$ cat config.mk
export PLATFORM = asap7
export DESIGN_NAME = uart_rx_deserializer
export DESIGN_NICKNAME = d
export VERILOG_FILES = /design/src/rtl/uart_rx_deserializer.sv
export SDC_FILE = /design/constraint.sdc
export NUM_CORES = 1
export LEC_CHECK = 0
export ABC_AREA = 1
export BUFFER_PORTS_ARGS = -buffer_cell BUFx2_ASAP7_75t_R
export CAP_MARGIN = 20
export CORE_ASPECT_RATIO = 2
export CORE_MARGIN = 3
export CORE_UTILIZATION = 60
export CORNER = TC
export CTS_CLUSTER_DIAMETER = 40
export DETAILED_ROUTE_END_ITERATION = 6
export GPL_ROUTABILITY_DRIVEN = 0
export PLACE_DENSITY = 0.89
export SYNTH_ARGS = -nofsm -noshare
export SYNTH_HDL_FRONTEND = slang
export SYNTH_SLANG_ARGS = --single-unit
export TNS_END_PERCENT = 50
$ cat constraint.sdc
# times in ps, capacitances in fF
create_clock -name clock -period 330 [get_ports clock]
set_clock_uncertainty 10 [all_clocks]
set_input_delay 33 -clock clock [delete_from_list [all_inputs] [get_ports clock]]
set_output_delay 33 -clock clock [all_outputs]
set_load 2 [all_outputs]
$ cat src/rtl/uart_rx_deserializer.sv
// 16x-oversampled UART receiver: recovers LSB-first frames from rx and strobes good bytes to the RX FIFO.
// Optional macro UART_RX_PARITY_EN switches the frame from 8N1 to 8E1 (even parity checked before stop).
`timescale 1ns/1ps

module uart_rx_deserializer #(
  parameter int unsigned CLK_DIV = 326
) (
  input  logic       clock,
  input  logic       reset,
  input  logic       rx,
  output logic [7:0] data_out,
  output logic       write_flag,
  output logic       frame_error,
  output logic       busy
);

  localparam logic [2:0] IDLE   = 3'd0;
  localparam logic [2:0] START  = 3'd1;
  localparam logic [2:0] DATA   = 3'd2;
  localparam logic [2:0] STOP   = 3'd3;
`ifdef UART_RX_PARITY_EN
  localparam logic [2:0] PARITY = 3'd4;
`endif

  logic       rx_meta;
  logic       rxs;
  logic [15:0] div_cnt;
  logic       tick;
  logic [2:0] state;
  logic [3:0] os_cnt;
  logic [2:0] bit_cnt;
  logic [7:0] shift;
  logic       brk_hold;
  logic       par_ok;

  // Both stages reset high so a reset never looks like a start edge.
  always_ff @(posedge clock or posedge reset) begin
    if (reset) begin
      rx_meta <= 1'b1;
      rxs     <= 1'b1;
    end else begin
      rx_meta <= rx;
      rxs     <= rx_meta;
    end
  end

  assign tick = (div_cnt == 16'(CLK_DIV - 1));

  always_ff @(posedge clock or posedge reset) begin
    if (reset)     div_cnt <= '0;
    else if (tick) div_cnt <= '0;
    else           div_cnt <= div_cnt + 16'd1;
  end

`ifdef UART_RX_PARITY_EN
  logic par_err;
  assign par_ok = !par_err;
`else
  assign par_ok = 1'b1;
`endif

  always_ff @(posedge clock or posedge reset) begin
    if (reset) begin
      state       <= IDLE;
      os_cnt      <= '0;
      bit_cnt     <= '0;
      shift       <= '0;
      data_out    <= 8'h00;
      write_flag  <= 1'b0;
      frame_error <= 1'b0;
      busy        <= 1'b0;
      brk_hold    <= 1'b0;
`ifdef UART_RX_PARITY_EN
      par_err     <= 1'b0;
`endif
    end else begin
      // NOTE: the strobes default low here and a later non-blocking assignment in the
      // same block overrides it, which is what makes them exactly one clock wide.
      write_flag  <= 1'b0;
      frame_error <= 1'b0;
      // Any high level on the line ends a break, re-arming frame_error.
      if (rxs) brk_hold <= 1'b0;

      case (state)
        IDLE: begin
          if (!rxs) begin
            state   <= START;
            os_cnt  <= '0;
            bit_cnt <= '0;
            busy    <= 1'b1;
          end
        end

        START: begin
          if (tick) begin
            if (os_cnt == 4'd7) begin
              os_cnt  <= '0;
              bit_cnt <= '0;
              if (!rxs) begin
                state <= DATA;
              end else begin
                state <= IDLE;
                busy  <= 1'b0;
              end
            end else begin
              os_cnt <= os_cnt + 4'd1;
            end
          end
        end

        DATA: begin
          if (tick) begin
            os_cnt <= os_cnt + 4'd1;
            if (os_cnt == 4'd15) begin
              shift   <= {rxs, shift[7:1]};
              bit_cnt <= bit_cnt + 3'd1;
              if (bit_cnt == 3'd7) begin
`ifdef UART_RX_PARITY_EN
                state <= PARITY;
`else
                state <= STOP;
`endif
                os_cnt <= '0;
              end
            end
          end
        end

`ifdef UART_RX_PARITY_EN
        PARITY: begin
          if (tick) begin
            if (os_cnt == 4'd15) begin
              par_err <= rxs ^ (^shift);
              state   <= STOP;
              os_cnt  <= '0;
              bit_cnt <= '0;
            end else begin
              os_cnt <= os_cnt + 4'd1;
            end
          end
        end
`endif

        STOP: begin
          if (tick) begin
            if (os_cnt == 4'd15) begin
              state   <= IDLE;
              os_cnt  <= '0;
              bit_cnt <= '0;
              busy    <= 1'b0;
              if (rxs && par_ok) begin
                data_out   <= shift;
                write_flag <= 1'b1;
              end else if (rxs || !brk_hold) begin
                frame_error <= 1'b1;
              end
              // A low stop bit may be the start of a break; repeats stay silent until rx rises.
              if (!rxs) brk_hold <= 1'b1;
            end else begin
              os_cnt <= os_cnt + 4'd1;
            end
          end
        end

        default: begin
          state <= IDLE;
          busy  <= 1'b0;
        end
      endcase
    end
  end

endmodule

# Word-level counts from Yosys, hierarchy flattened
# Index checks and enable logic that the tools add are counted.
[classes] addsub=3 multipliers=0 n_div=0 n_lt_le_gt_ge=0 n_eq_ne=16 shift=0 mux=47 bitwise=1 n_reduce_logical=10
[op_table] cell="2-to-1 mux 3 bit" count=13
[op_table] cell="2-to-1 mux 4 bit" count=8
[op_table] cell="case mux 3 bit (4 select lines)" count=2
[op_table] cell="2-to-1 mux 1 bit" count=20
[op_table] cell="!= test 2 bit, second input constant" count=9
[op_table] cell="adder 16 x 1 -> 16 bit, second input constant" count=1
[op_table] cell="equality test 16 x 9 -> 1 bit, second input constant" count=1
[op_table] cell="2-to-1 mux 16 bit" count=1
[op_table] cell="case mux 4 bit (4 select lines)" count=1
[op_table] cell="AND reduction 8 bit" count=2
[op_table] cell="AND reduction 7 bit" count=1
[op_table] cell="equality test 3 x 2 -> 1 bit, second input constant" count=2
[op_table] cell="AND reduction 5 bit" count=1
[op_table] cell="adder 4 x 1 -> 4 bit, second input constant" count=1
[op_table] cell="equality test 4 x 3 -> 1 bit, second input constant" count=1
[op_table] cell="equality test 4 bit, second input constant" count=1
[op_table] cell="case mux 1 bit (4 select lines)" count=1
[op_table] cell="AND reduction 4 bit" count=1
[op_table] cell="nonzero test 4 bit" count=1
[op_table] cell="adder 3 x 1 -> 3 bit, second input constant" count=1
[op_table] cell="equality test 3 x 1 -> 1 bit, second input constant" count=1
[op_table] cell="equality test 3 bit, second input constant" count=1
[op_table] cell="zero test 3 bit" count=1
[op_table] cell="AND reduction 3 bit" count=1
[op_table] cell="other kinds (4)" count=4
[word_totals] ff_bits=48 latch_bits=0 ramBits=0 rom_bits=0 output_inout_bits=11 word_cells=89 n_memories=0

# Logic depth before layout (Yosys ltp)
# Gate-level depths: netlist of run 1.
[logic_depth] ltp_word=7 mapped_depth=9 mapped_depth_nobuf=8

# Worst setup path before layout of run 1
# No wires, ideal clock.
[synth_timing] path_type="flip-flop to flip-flop" from="reg div_cnt[3]" to="reg shift[7]" setup_ps=19.0 arrival_ps=241.9 required_ps=301.0 setup_slack_ps=59.1 path_stages_with_launch=10 n_path_buf=1 cell_sequence="DFFASRHQNx1 > INVx3 > NOR2x2 > NAND2x2 > NOR2x2 > NAND2x2 > NOR2x2 > BUFx12f > AND3x2 > NOR2x2"
[synth_between] elab_chain_cells=2
[synth_lines] item="start, declared" line_no="27" source="logic [15:0] div_cnt;"
[synth_lines] item="start signal, assigned" line_no="52" source="else div_cnt <= div_cnt + 16'd1;"
[synth_lines] item="equality test 16 x 9 -> 1 bit" line_no="47" source="assign tick = (div_cnt == 16'(CLK_DIV - 1));"
[synth_lines] item="AND reduction 3 bit (no line)"
[synth_lines] item="end signal, assigned" line_no="115" source="shift <= {rxs, shift[7:1]};"
[synth_lines] item="end, declared" line_no="32" source="logic [7:0] shift;"
# Every way passes these cells.
# A chain may end at the register's enable or synchronous reset.

# Final worst setup path of run 1
[layout_timing] from="reg div_cnt[3]" to="reg os_cnt[3]"
[layout_between] elab_chain_cells=3 word_cells_on_any_way=5 cone_classes="4 x eq/ne; 1 x reduce/logical"
[layout_lines] item="equality test 16 x 9 -> 1 bit (*)" line_no="47"
[layout_lines] item="!= test 2 bit (no line)"
[layout_lines] item="AND reduction 5 bit (no line) (*)"
[layout_lines] item="end signal, assigned" line_no="106" source="os_cnt <= os_cnt + 4'd1;"
[layout_lines] item="end signal, assigned" line_no="113" source="os_cnt <= os_cnt + 4'd1;"
[layout_lines] item="end signal, assigned" line_no="160" source="os_cnt <= os_cnt + 4'd1;"
[layout_lines] item="end, declared" line_no="30" source="logic [3:0] os_cnt;"
# Every way passes the cells marked *; elsewhere a longest branch is shown, timed or not.

==> results of run 1 <==
[state kept, by name (all words and copies together) (netlist names)]
register     cells
shift            8
os_cnt           4
rxs              1
state            2
busy             1
write_flag       1
data_out         8
brk_hold         1
rx_meta          1
frame_error      1
div_cnt         16
bit_cnt          3
[cell families after synthesis]
logic type / count (synthesis)
XOR/XNOR: 10
AO/OA/AOI/OAI: 44
AND/OR/NAND/NOR: 136
other: 1
buffers and inverters: 63
flip-flops: 47
[metrics by stage]
stage	setup WS (ps)	std cells	utilization, %	hold WS (ps)
final	33.5	455	70.9	9.99
after global routing	21.5	455	70.9	7.12
after CTS	33.2	455	70.9	8.38
after detailed placement	33.4	442	69.4	24.7
after global placement	41.3	442	69.4	24.1
after floorplan	59.1	347	-	12.6
[layer usage]
metal	part of all wire (%)	global-route usage, %	vias to the layer above
M1	-	-	1013
M2	31	6.66	1410
M3	61	9.80	80
M4	5.1	0.937	12
M5	2.1	1.14	0
M6	0	0	0
M7	0	0	-
[final cells by class]
| class | instances | share of cell area, % |
|---|---|---|
| Tie cell | 47 | 4.16 |
| Clock buffer | 6 | 1.18 |
| Sequential cell | 47 | 36.1 |
| Clock inverter | 1 | 0.148 |
| Inverter | 54 | 5.17 |
| Timing Repair Buffer | 24 | 3.69 |
| Tap cell | 86 | 5.08 |
| Multi-Input combinational cell | 190 | 44.5 |
[worst register-to-register path: cells and delay by family, from the launching register on]
kind	cells	stage delay, ps
flops	1	85
simple gates	5	76
buf+inv	1	19
compound gates	2	91
[cell usage after synthesis (all sizes together)]
| cell | instances |
|---|---|
| AND2 | 10 |
| AND3 | 18 |
| AO21 | 2 |
| AOI21 | 17 |
| BUF | 9 |
| DFFASRHQN | 47 |
| INV | 54 |
| NAND2 | 43 |
| NAND3 | 16 |
| NOR2 | 38 |
| NOR3 | 9 |
| OA21 | 5 |
| OAI21 | 20 |
| OR3 | 2 |
| TIEHI | 1 |
| XNOR2 | 1 |
| XOR2 | 9 |
[power by group]
part | total, uW | switching, uW | internal, uW
Clock | 82.7 | 50.8 | 31.8
Sequential | 98.1 | 0.191 | 97.9
Combinational | 10.4 | 8.45 | 1.97
Total | 191 | 59.5 | 132
[how the worst max path moves through the flow]
stage	start	endpoint	cells after the start	slack, ps
final	div_cnt[3]	os_cnt[3]	8	33
after global routing	div_cnt[3]	os_cnt[3]	8	21
after CTS	div_cnt[3]	os_cnt[3]	8	33
after detailed placement	div_cnt[3]	os_cnt[3]	8	33
after global placement	div_cnt[3]	os_cnt[3]	8	41
after floorplan	div_cnt[3]	shift[7]	9	59
==> impl_results.md, run 1 <==
- Status: finished clean
- Synth Cell Area: 43.6 um2
- Vias in the first global route: 2531
- WP data arrival: 328 ps
- Total Power: 191 uW
- Post-Synthesis Cells: 301
- Area of the multi-input gates: 22.0 um2
- Crit path buffers/inverters: 1
- Final Cycle Share: 89.9%
- Largest net degree at the start of global routing: 46
- Simple-gate area share of the yosys netlist: 35.3%
- Port Buffers: 13
- Register area share after synthesis: 40.9%
- Inserted Clock Buffers: 5
- CTS HTree Levels: 2
- Peak VDD IR: 2.31 mV
- Lkg Pwr: 0.0360 uW
- Worst Path Required: 361 ps
- Die extent in y: 18.0 um
- Max FO, Critical Path: 10
- Reg2reg start: div_cnt[3]
- Max Slew Vio Count: 0
- M4 wire len: 34 um
- CORE AREA: 69.6 um2
- Crit-path cells: INVx3, NOR2x2, NAND2x2, NOR2x2, NAND2x2, AOI21x1, OAI21x1, NAND2x1
- Remaining Overflow, GRT: 0
- Top Ports: 14
- Post-route setup TNS: 0 ps
- Die W: 12.0 um
- WL M2: 205 um
- Vias post-DR: 2515
- Vias per cell: 5.53
- Leading area contributor after synthesis: DFFASRHQNx1
- Clock Latency Late Sink: 58 ps
- DIE AREA: 217 um2
- DRC: 0
- Drt pass-1 iters: 2
- Synth top area cells: DFFASRHQNx1 (41%), NAND2x1 (7.2%), NAND3x1 (5.9%)
- CTS Hold Bufs: 6
- Area after DPL: 48.3 um2
- Tmin final: 297 ps
- Crit-path max cell delay: 85 ps
- DRT Wirelength: 661 um
- Worst Reg-to-Reg Cells: 8
- Library cells used by synthesis: 26
- CTS clk-pin slew, worst paths: 24 ps
- Number of cell rows: 43
- XOR/XNOR Fraction of Synth Area: 3.68%
- CP delay by family, top: compound AO/OA/AOI/OAI gates
- Worst setup SP type: flop
- Final setup fails: 0
- RSZ-0062 raised after global routing: false
- Drt initial violations: 34
- Cts repair resizes: 0
- CTS tree: done
- Final hold vios: 0
- Synth Area per Inst: 0.145 um2
- Tot GR Track Use: 3.89%
- Most frequent cells in the layout: DFFASRHQNx1 (47), TIEHIx1 (47), INVx1 (45), NAND2x1 (36), NOR2x1 (23)
- Max Clock Freq: 3370 MHz
- Reg2Reg Setup Slack: 33 ps
- Antenna Nets Post-Route: 0
- Proportion of netlist area held by the largest area contributor: 40.9%
- CP Capture Type: flop
- Ys Warns: 1
- Fin nets: 372
- Storage element area: 17.8 um2
- Class of the most critical hold timing path: input port to async pin
- Finished Cell Area: 49.4 um2
- Compound-cell area share of the yosys netlist: 11.5%
- Slew margin rel.: 57.1%
- First-pass GRT wire length: 1140 um
- Final HPWL DP: 542 um
- Slew @ Worst Pin: 137 ps
- Max-cap viol count: 0
- CP Class: flop to flop
- Clock Sinks: 47
- Fraction of the mapped netlist area in adder cells: 0%
- Synthesized flop and latch total: 47
- Clock root buffer: BUFx4
- Largest family of logic cells by synthesized area: simple AND/OR/NAND/NOR gates
- Synth-to-layout area growth: 13.4%
- Clk buf depth: 2
- Diodes inserted: 0
- Setup Fix Bufs, Post-CTS: 0
- Power Density: 3870 mW/mm2
- Worst R2R End: os_cnt[3]
- Crit path max-delay cell type: DFFASRHQNx1
- Wire per inst: 1.45 um
- Share of post-route cells with drive strength above 1: 24.7%
- Initial Utilization: 62.6%
- Fill cells: 363
- M3 WL: 406 um
(Power assumes the default switching activity.)
==> inputs of run 2 (changes only) <==
- CORE_ASPECT_RATIO: 2 -> default
==> run 2 against run 1 <==
Net effect: sequential power decreased by 0.5%; non-clock buffer count decreased by 2; final cell count decreased by 5.9%; design area decreased by 2.0%; utilization decreased by 0.47 points; largest cell class unchanged; combinational power decreased by 7%; total power decreased by 4.9%; routed wire length decreased by 4.8%; worst hold slack got worse by 0.51 ps; clock-buffer cell count unchanged; sequential share of layout area increased by 0.73 points.
==> impl_results.md, run 2 (synthesized netlist as in run 1, its figures left out) <==
- Status: finished clean
- Synth-to-layout area growth: 11.1%
- Diodes inserted: 0
- DRT Wirelength: 629 um
- M3 WL: 307 um
- Top Ports: 14
- Slew @ Worst Pin: 156 ps
- CTS HTree Levels: 2
- Final hold vios: 0
- CTS tree: done
- Clock Sinks: 47
- Cts repair resizes: 0
- Clk buf depth: 2
- Class of the most critical hold timing path: input port to async pin
- CTS clk-pin slew, worst paths: 44 ps
- DRC: 0
- Max Slew Vio Count: 0
- Port Buffers: 13
- Worst Path Required: 358 ps
- Slew margin rel.: 51.1%
- Antenna Nets Post-Route: 0
- Layout Utilization: 70.5%
- Biggest regs: div_cnt x16, data_out x8, shift x8
- Fill cells: 329
- Finished Cell Area: 48.4 um2
- CP Capture Type: flop
- RSZ-0062 raised after global routing: false
- Die extent in y: 14.5 um
- Final hold slack: 9.48 ps
- Worst setup SP type: flop
- Die W: 14.5 um
- Final HPWL DP: 508 um
- PnR worst setup slack: 26.4 ps
- Initial Utilization: 63.4%
- Pre-CTS WS: 30.8 ps
- Drt pass-1 iters: 3
- Peak VDD IR: 1.24 mV
- Vias per cell: 5.96
- Top reg by flops: div_cnt
- Power Density: 3760 mW/mm2
- Drt initial violations: 30
- M4 Track Usage GR: 1.16%
- Lkg Pwr: 0.0358 uW
- Inserted Clock Buffers: 5
- Post-route setup TNS: 0 ps
- Final Cycle Share: 92.0%
- Clock Latency Late Sink: 58 ps
- Number of cell rows: 30
- CORE AREA: 68.7 um2
- DIE AREA: 211 um2
- CP Class: flop to flop
- Max FO, Critical Path: 10
- Tmin final: 304 ps
- Largest net degree at the start of global routing: 36
- Most frequent cells in the layout: DFFASRHQNx1 (47), TIEHIx1 (47), INVx1 (45), NAND2x1 (36)
- M3 Usage GRT: 7.25%
- M4 wire len: 52 um
- Setup Fix Bufs, Post-CTS: 0
- Tot GR Track Use: 3.79%
- Final setup fails: 0
- Global Route M2 Usage: 9.00%
- Most used routing layer: M2
- Wire per inst: 1.47 um
- Area after DPL: 47.5 um2
- WP data arrival: 331 ps
- Vias in the first global route: 2337
- First-pass GRT wire length: 1090 um
- Vias post-DR: 2550
- Share of post-route cells with drive strength above 1: 24.5%
- Clock root buffer: BUFx2
- CTS Hold Bufs: 4
- Remaining Overflow, GRT: 0
- Max-cap viol count: 0
- WL M2: 259 um
- Max Clock Freq: 3290 MHz
- Largest register FFs: 16
- Fin nets: 370
==> run 2: metal layers <==
layer	vias to the layer above	part of all wire (%)
M7	-	0
M3	120	49
M6	0	0
M5	0	1.6
M1	1010	-
M4	9	8.3
M2	1411	41
==> run 2: final cells by class <==
| type | count | area [um2] | share of cell area, % |
|---|---|---|---|
| Tap cell | 60 | 1.75 | 3.62 |
| Tie cell | 47 | 2.06 | 4.25 |
| Clock buffer | 6 | 0.437 | 0.904 |
| Multi-Input combinational cell | 190 | 22.0 | 45.4 |
| Inverter | 54 | 2.55 | 5.27 |
| Clock inverter | 2 | 0.146 | 0.301 |
| Timing Repair Buffer | 22 | 1.68 | 3.46 |
| Sequential cell | 47 | 17.8 | 36.8 |
==> run 2: stage by stage <==
step | power (uW) | std cells
after floorplan | 109 | 347
after global placement | 110 | 416
after detailed placement | 110 | 416
after CTS | 183 | 428
after global routing | 188 | 428
final | 182 | 428
==> run 2: worst max-delay path, stage by stage (launching register included) <==
cell and delay, ps:
DFFASRHQNx1 90, INVx3 20, NOR2x2 15, NAND2x2 14, NOR2x2 13, NAND2x2 18
AOI21x1 62, OAI21x1 26, NAND2x1 15
==> run 2: power breakdown <==
part	switching, uW	internal (uW)	total (uW)
combinational	8.18	1.44	9.65
clock	53.5	21.0	74.5
sequential	0.352	97.3	97.6
==> run 2: worst paths after layout <==
kind / from / to / slack, ps / cells past startpoint
max reg2reg: div_cnt[3] / os_cnt[3] / 26 / 8
max: div_cnt[3] / os_cnt[3] / 26 / 8
max in group asynchronous: reset / os_cnt[3] / 204 / 4
min in group clock: rx / rx_meta / 10 / 4
min reg2reg: rx_meta / rxs / 34 / 1
min: reset / div_cnt[13] / 9 / 3
==> inputs of run 3 (changes only) <==
- ABC_AREA: 1 -> default
- PLACE_DENSITY: 0.89 -> 0.9
==> run 3 against run 2 <==
Net effect: non-clock buffer count grew 8; critical path type unchanged; routed wire length shrank 19%; register-to-register slack lost 19 ps; worst hold slack gained 0.31 ps; clock-buffer cell count shrank 1; sequential share of layout area grew 9.1 points.
==> impl_results.md, run 3 <==
- Max FO, Critical Path: 4
- Final Cycle Share: 97.7%
- Vias post-DR: 2053
- Final hold vios: 0
- Final hold slack: 9.78 ps
- Library cells used by synthesis: 26
- Wire per inst: 1.50 um
- CTS tree: done
- Port Buffers: 13
- Register area share after synthesis: 54.7%
- Reg2Reg Setup Slack: 8 ps
- Tot GR Track Use: 3.59%
- Slew margin rel.: 45.6%
- Post-synth top flop: DFFASRHQNx1
- Flop pwr share: 53.8%
- Class of the most critical hold timing path: input port to flop
- WP data arrival: 353 ps
- Number of cell rows: 26
- DP Cell Count: 325
- Fill cells: 257
- Worst Path Required: 360 ps
- Clock root buffer: BUFx2
- DRC: 0
- Reg2reg start: div_cnt[4]
- Ys Warns: 1
- Layout Cells excl Fill: 338
- Proportion of netlist area held by the largest area contributor: 54.7%
- Worst R2R End: div_cnt[15]
- Clock Sinks: 47
- Remaining Overflow, GRT: 0
- Die extent in y: 13.4 um
- Leading area contributor after synthesis: DFFASRHQNx1
- Total Power: 182 uW
- Max Slew Vio Count: 0
- Power Density: 4690 mW/mm2
- Synth async-reset ratio: 100%
- Worst setup SP type: flop
- Tmin final: 322 ps
- Hold Path Sink: rx_meta
- Synth Cell Area: 32.6 um2
- Synthesized flop and latch total: 47
- DIE AREA: 179 um2
- Top Ports: 14
- Vias in the first global route: 1927
- Max Clock Freq: 3100 MHz
- Lkg Pwr: 0.0299 uW
- Top reg by flops: div_cnt
- Share of post-route cells with drive strength above 1: 28.7%
- Antenna Nets Post-Route: 0
- Pre-CTS WS: 16.1 ps
- Final HPWL DP: 390 um
- Clock Latency Late Sink: 58 ps
- Top-count cell post-synth: DFFASRHQNx1
- Drt pass-1 iters: 2
- RSZ-0062 raised after global routing: false
- Status: finished clean
- CTS clk-pin slew, worst paths: 45 ps
- First-pass GRT wire length: 861 um
- Clock power frac: 41.0%
- Vias per cell: 6.07
- Diodes inserted: 0
- Synth-to-layout area growth: 19.1%
- PnR worst setup slack: 7.54 ps
- Biggest regs: div_cnt x16, data_out x8, shift x8
- Largest register FFs: 16
- Post-Synthesis Cells: 208
- Hold path start: rx
- Combinational power share: 5.3%
- Worst Reg-to-Reg Cells: 5
- Worst hold stages: 4
- CTS HTree Levels: 2
- Fin nets: 288
- Most frequent cells in the layout: DFFASRHQNx1 (47), TIEHIx1 (47), INVx1 (34), BUFx2 (22), OA21x2 (20)
- Peak VDD IR: 1.87 mV
- Largest net degree at the start of global routing: 40
- Layout Utilization: 75.3%
- Max-cap viol count: 0
- CP Class: flop to flop
- Clk buf depth: 2
- Power Internal: 118 uW
- Drt initial violations: 38
- Initial Utilization: 63.2%
- Switching share of power: 34.9%
- Synth cell count leaders: DFFASRHQNx1 (47), INVx1 (35), OA21x2 (20)
- Die W: 13.4 um
- Inserted Clock Buffers: 5
- Synth top area cells: DFFASRHQNx1 (55%), OA21x2 (6.3%), XOR2x2 (4.9%)
- Final setup fails: 0
- Slew @ Worst Pin: 174 ps
- Sw Pwr: 63.4 uW
- DRT Wirelength: 507 um
- CP Capture Type: flop
- Synth Area per Inst: 0.157 um2
- CORE AREA: 51.6 um2
==> run 3: cell count changes after synthesis, moves of 10 or more <==
cell,previous run,this run
OAI21x1,20,8
OA21x2,5,20
AOI21x1,17,2
AND4x1,0,10
NAND3x1,16,0
NOR2x2,15,0
INVx1,46,35
NAND2x1,36,18
NOR2x1,23,3
==> run 3: logic make-up (layout without fill, tap and decap cells) <==
logic type	after synthesis	after routing	synth area share, %
simple gates	67	67	19.7
other cells	1	47	0.134
compound gates	42	42	14.4
flops	47	47	54.7
xor+xnor	10	10	4.92
buf+inv	41	73	6.17
==> run 3: metrics by stage <==
stage                     setup TNS (ps)  area (um2)
after global routing                   0        38.8
after floorplan                   -0.660        34.6
final                                  0        38.8
after detailed placement               0        37.6
after CTS                              0        38.5
after global placement                 0        37.6
==> run 3: what timing repair did <==
| action | 4_1_cts | 5_1_grt |
|---|---|---|
| hold buffers | 4 | 0 |
| hold endpoints to repair | 13 | 0 |
| setup endpoints to repair | 0 | 4 |
| gates resized for setup | 0 | 1 |
| setup buffers | 0 | 1 |
==> run 3: cell type report <==
cell class	count	area [um2]	share of cell area (%)
clock inverters	3	0.233	0.601
well taps	52	1.52	3.91
inverters	35	1.55	3.98
flip-flops and latches	47	17.8	45.9
repair buffers	30	2.38	6.13
clock buffers	5	0.365	0.939
tie cells	47	2.06	5.30
multi-input cells	119	12.9	33.2
==> run 3: power by group through the flow <==
stage,registers (uW),logic [uW],clock network (uW)
2_1_floorplan,102,7.14,0
3_3_place_gp,102,8.46,0
3_5_place_dp,102,8.52,0
4_1_cts,97.7,9.30,75.9
5_1_grt,97.7,10.5,79.8
6_report,97.7,9.55,74.5
==> run 3: metal layers <==
layer / track usage (%) / wire length, um / up-vias
M5: 0.941 / 11 / 0
M7: 0 / 0 / -
M1: - / - / 795
M6: 0 / 0 / 0
M4: 1.37 / 44 / 12
M2: 8.02 / 197 / 1144
M3: 7.09 / 253 / 102
==> run 3: worst max-delay path by stage <==
stage | end | from | cells past startpoint
detailed placement | div_cnt[15] | div_cnt[6] | 5
floorplan | div_cnt[15] | div_cnt[0] | 5
global placement | data_out[3] | div_cnt[4] | 4
global route | div_cnt[15] | div_cnt[4] | 5
finish | div_cnt[15] | div_cnt[4] | 5
CTS | os_cnt[1] | div_cnt[4] | 5
==> run 3: critical path, stage by stage (launching register included) <==
cell and delay [ps]:
DFFASRHQNx1 80, OR4x1 49, OR4x1 44, OR4x1 49, OR3x1 37, XOR2x2 35
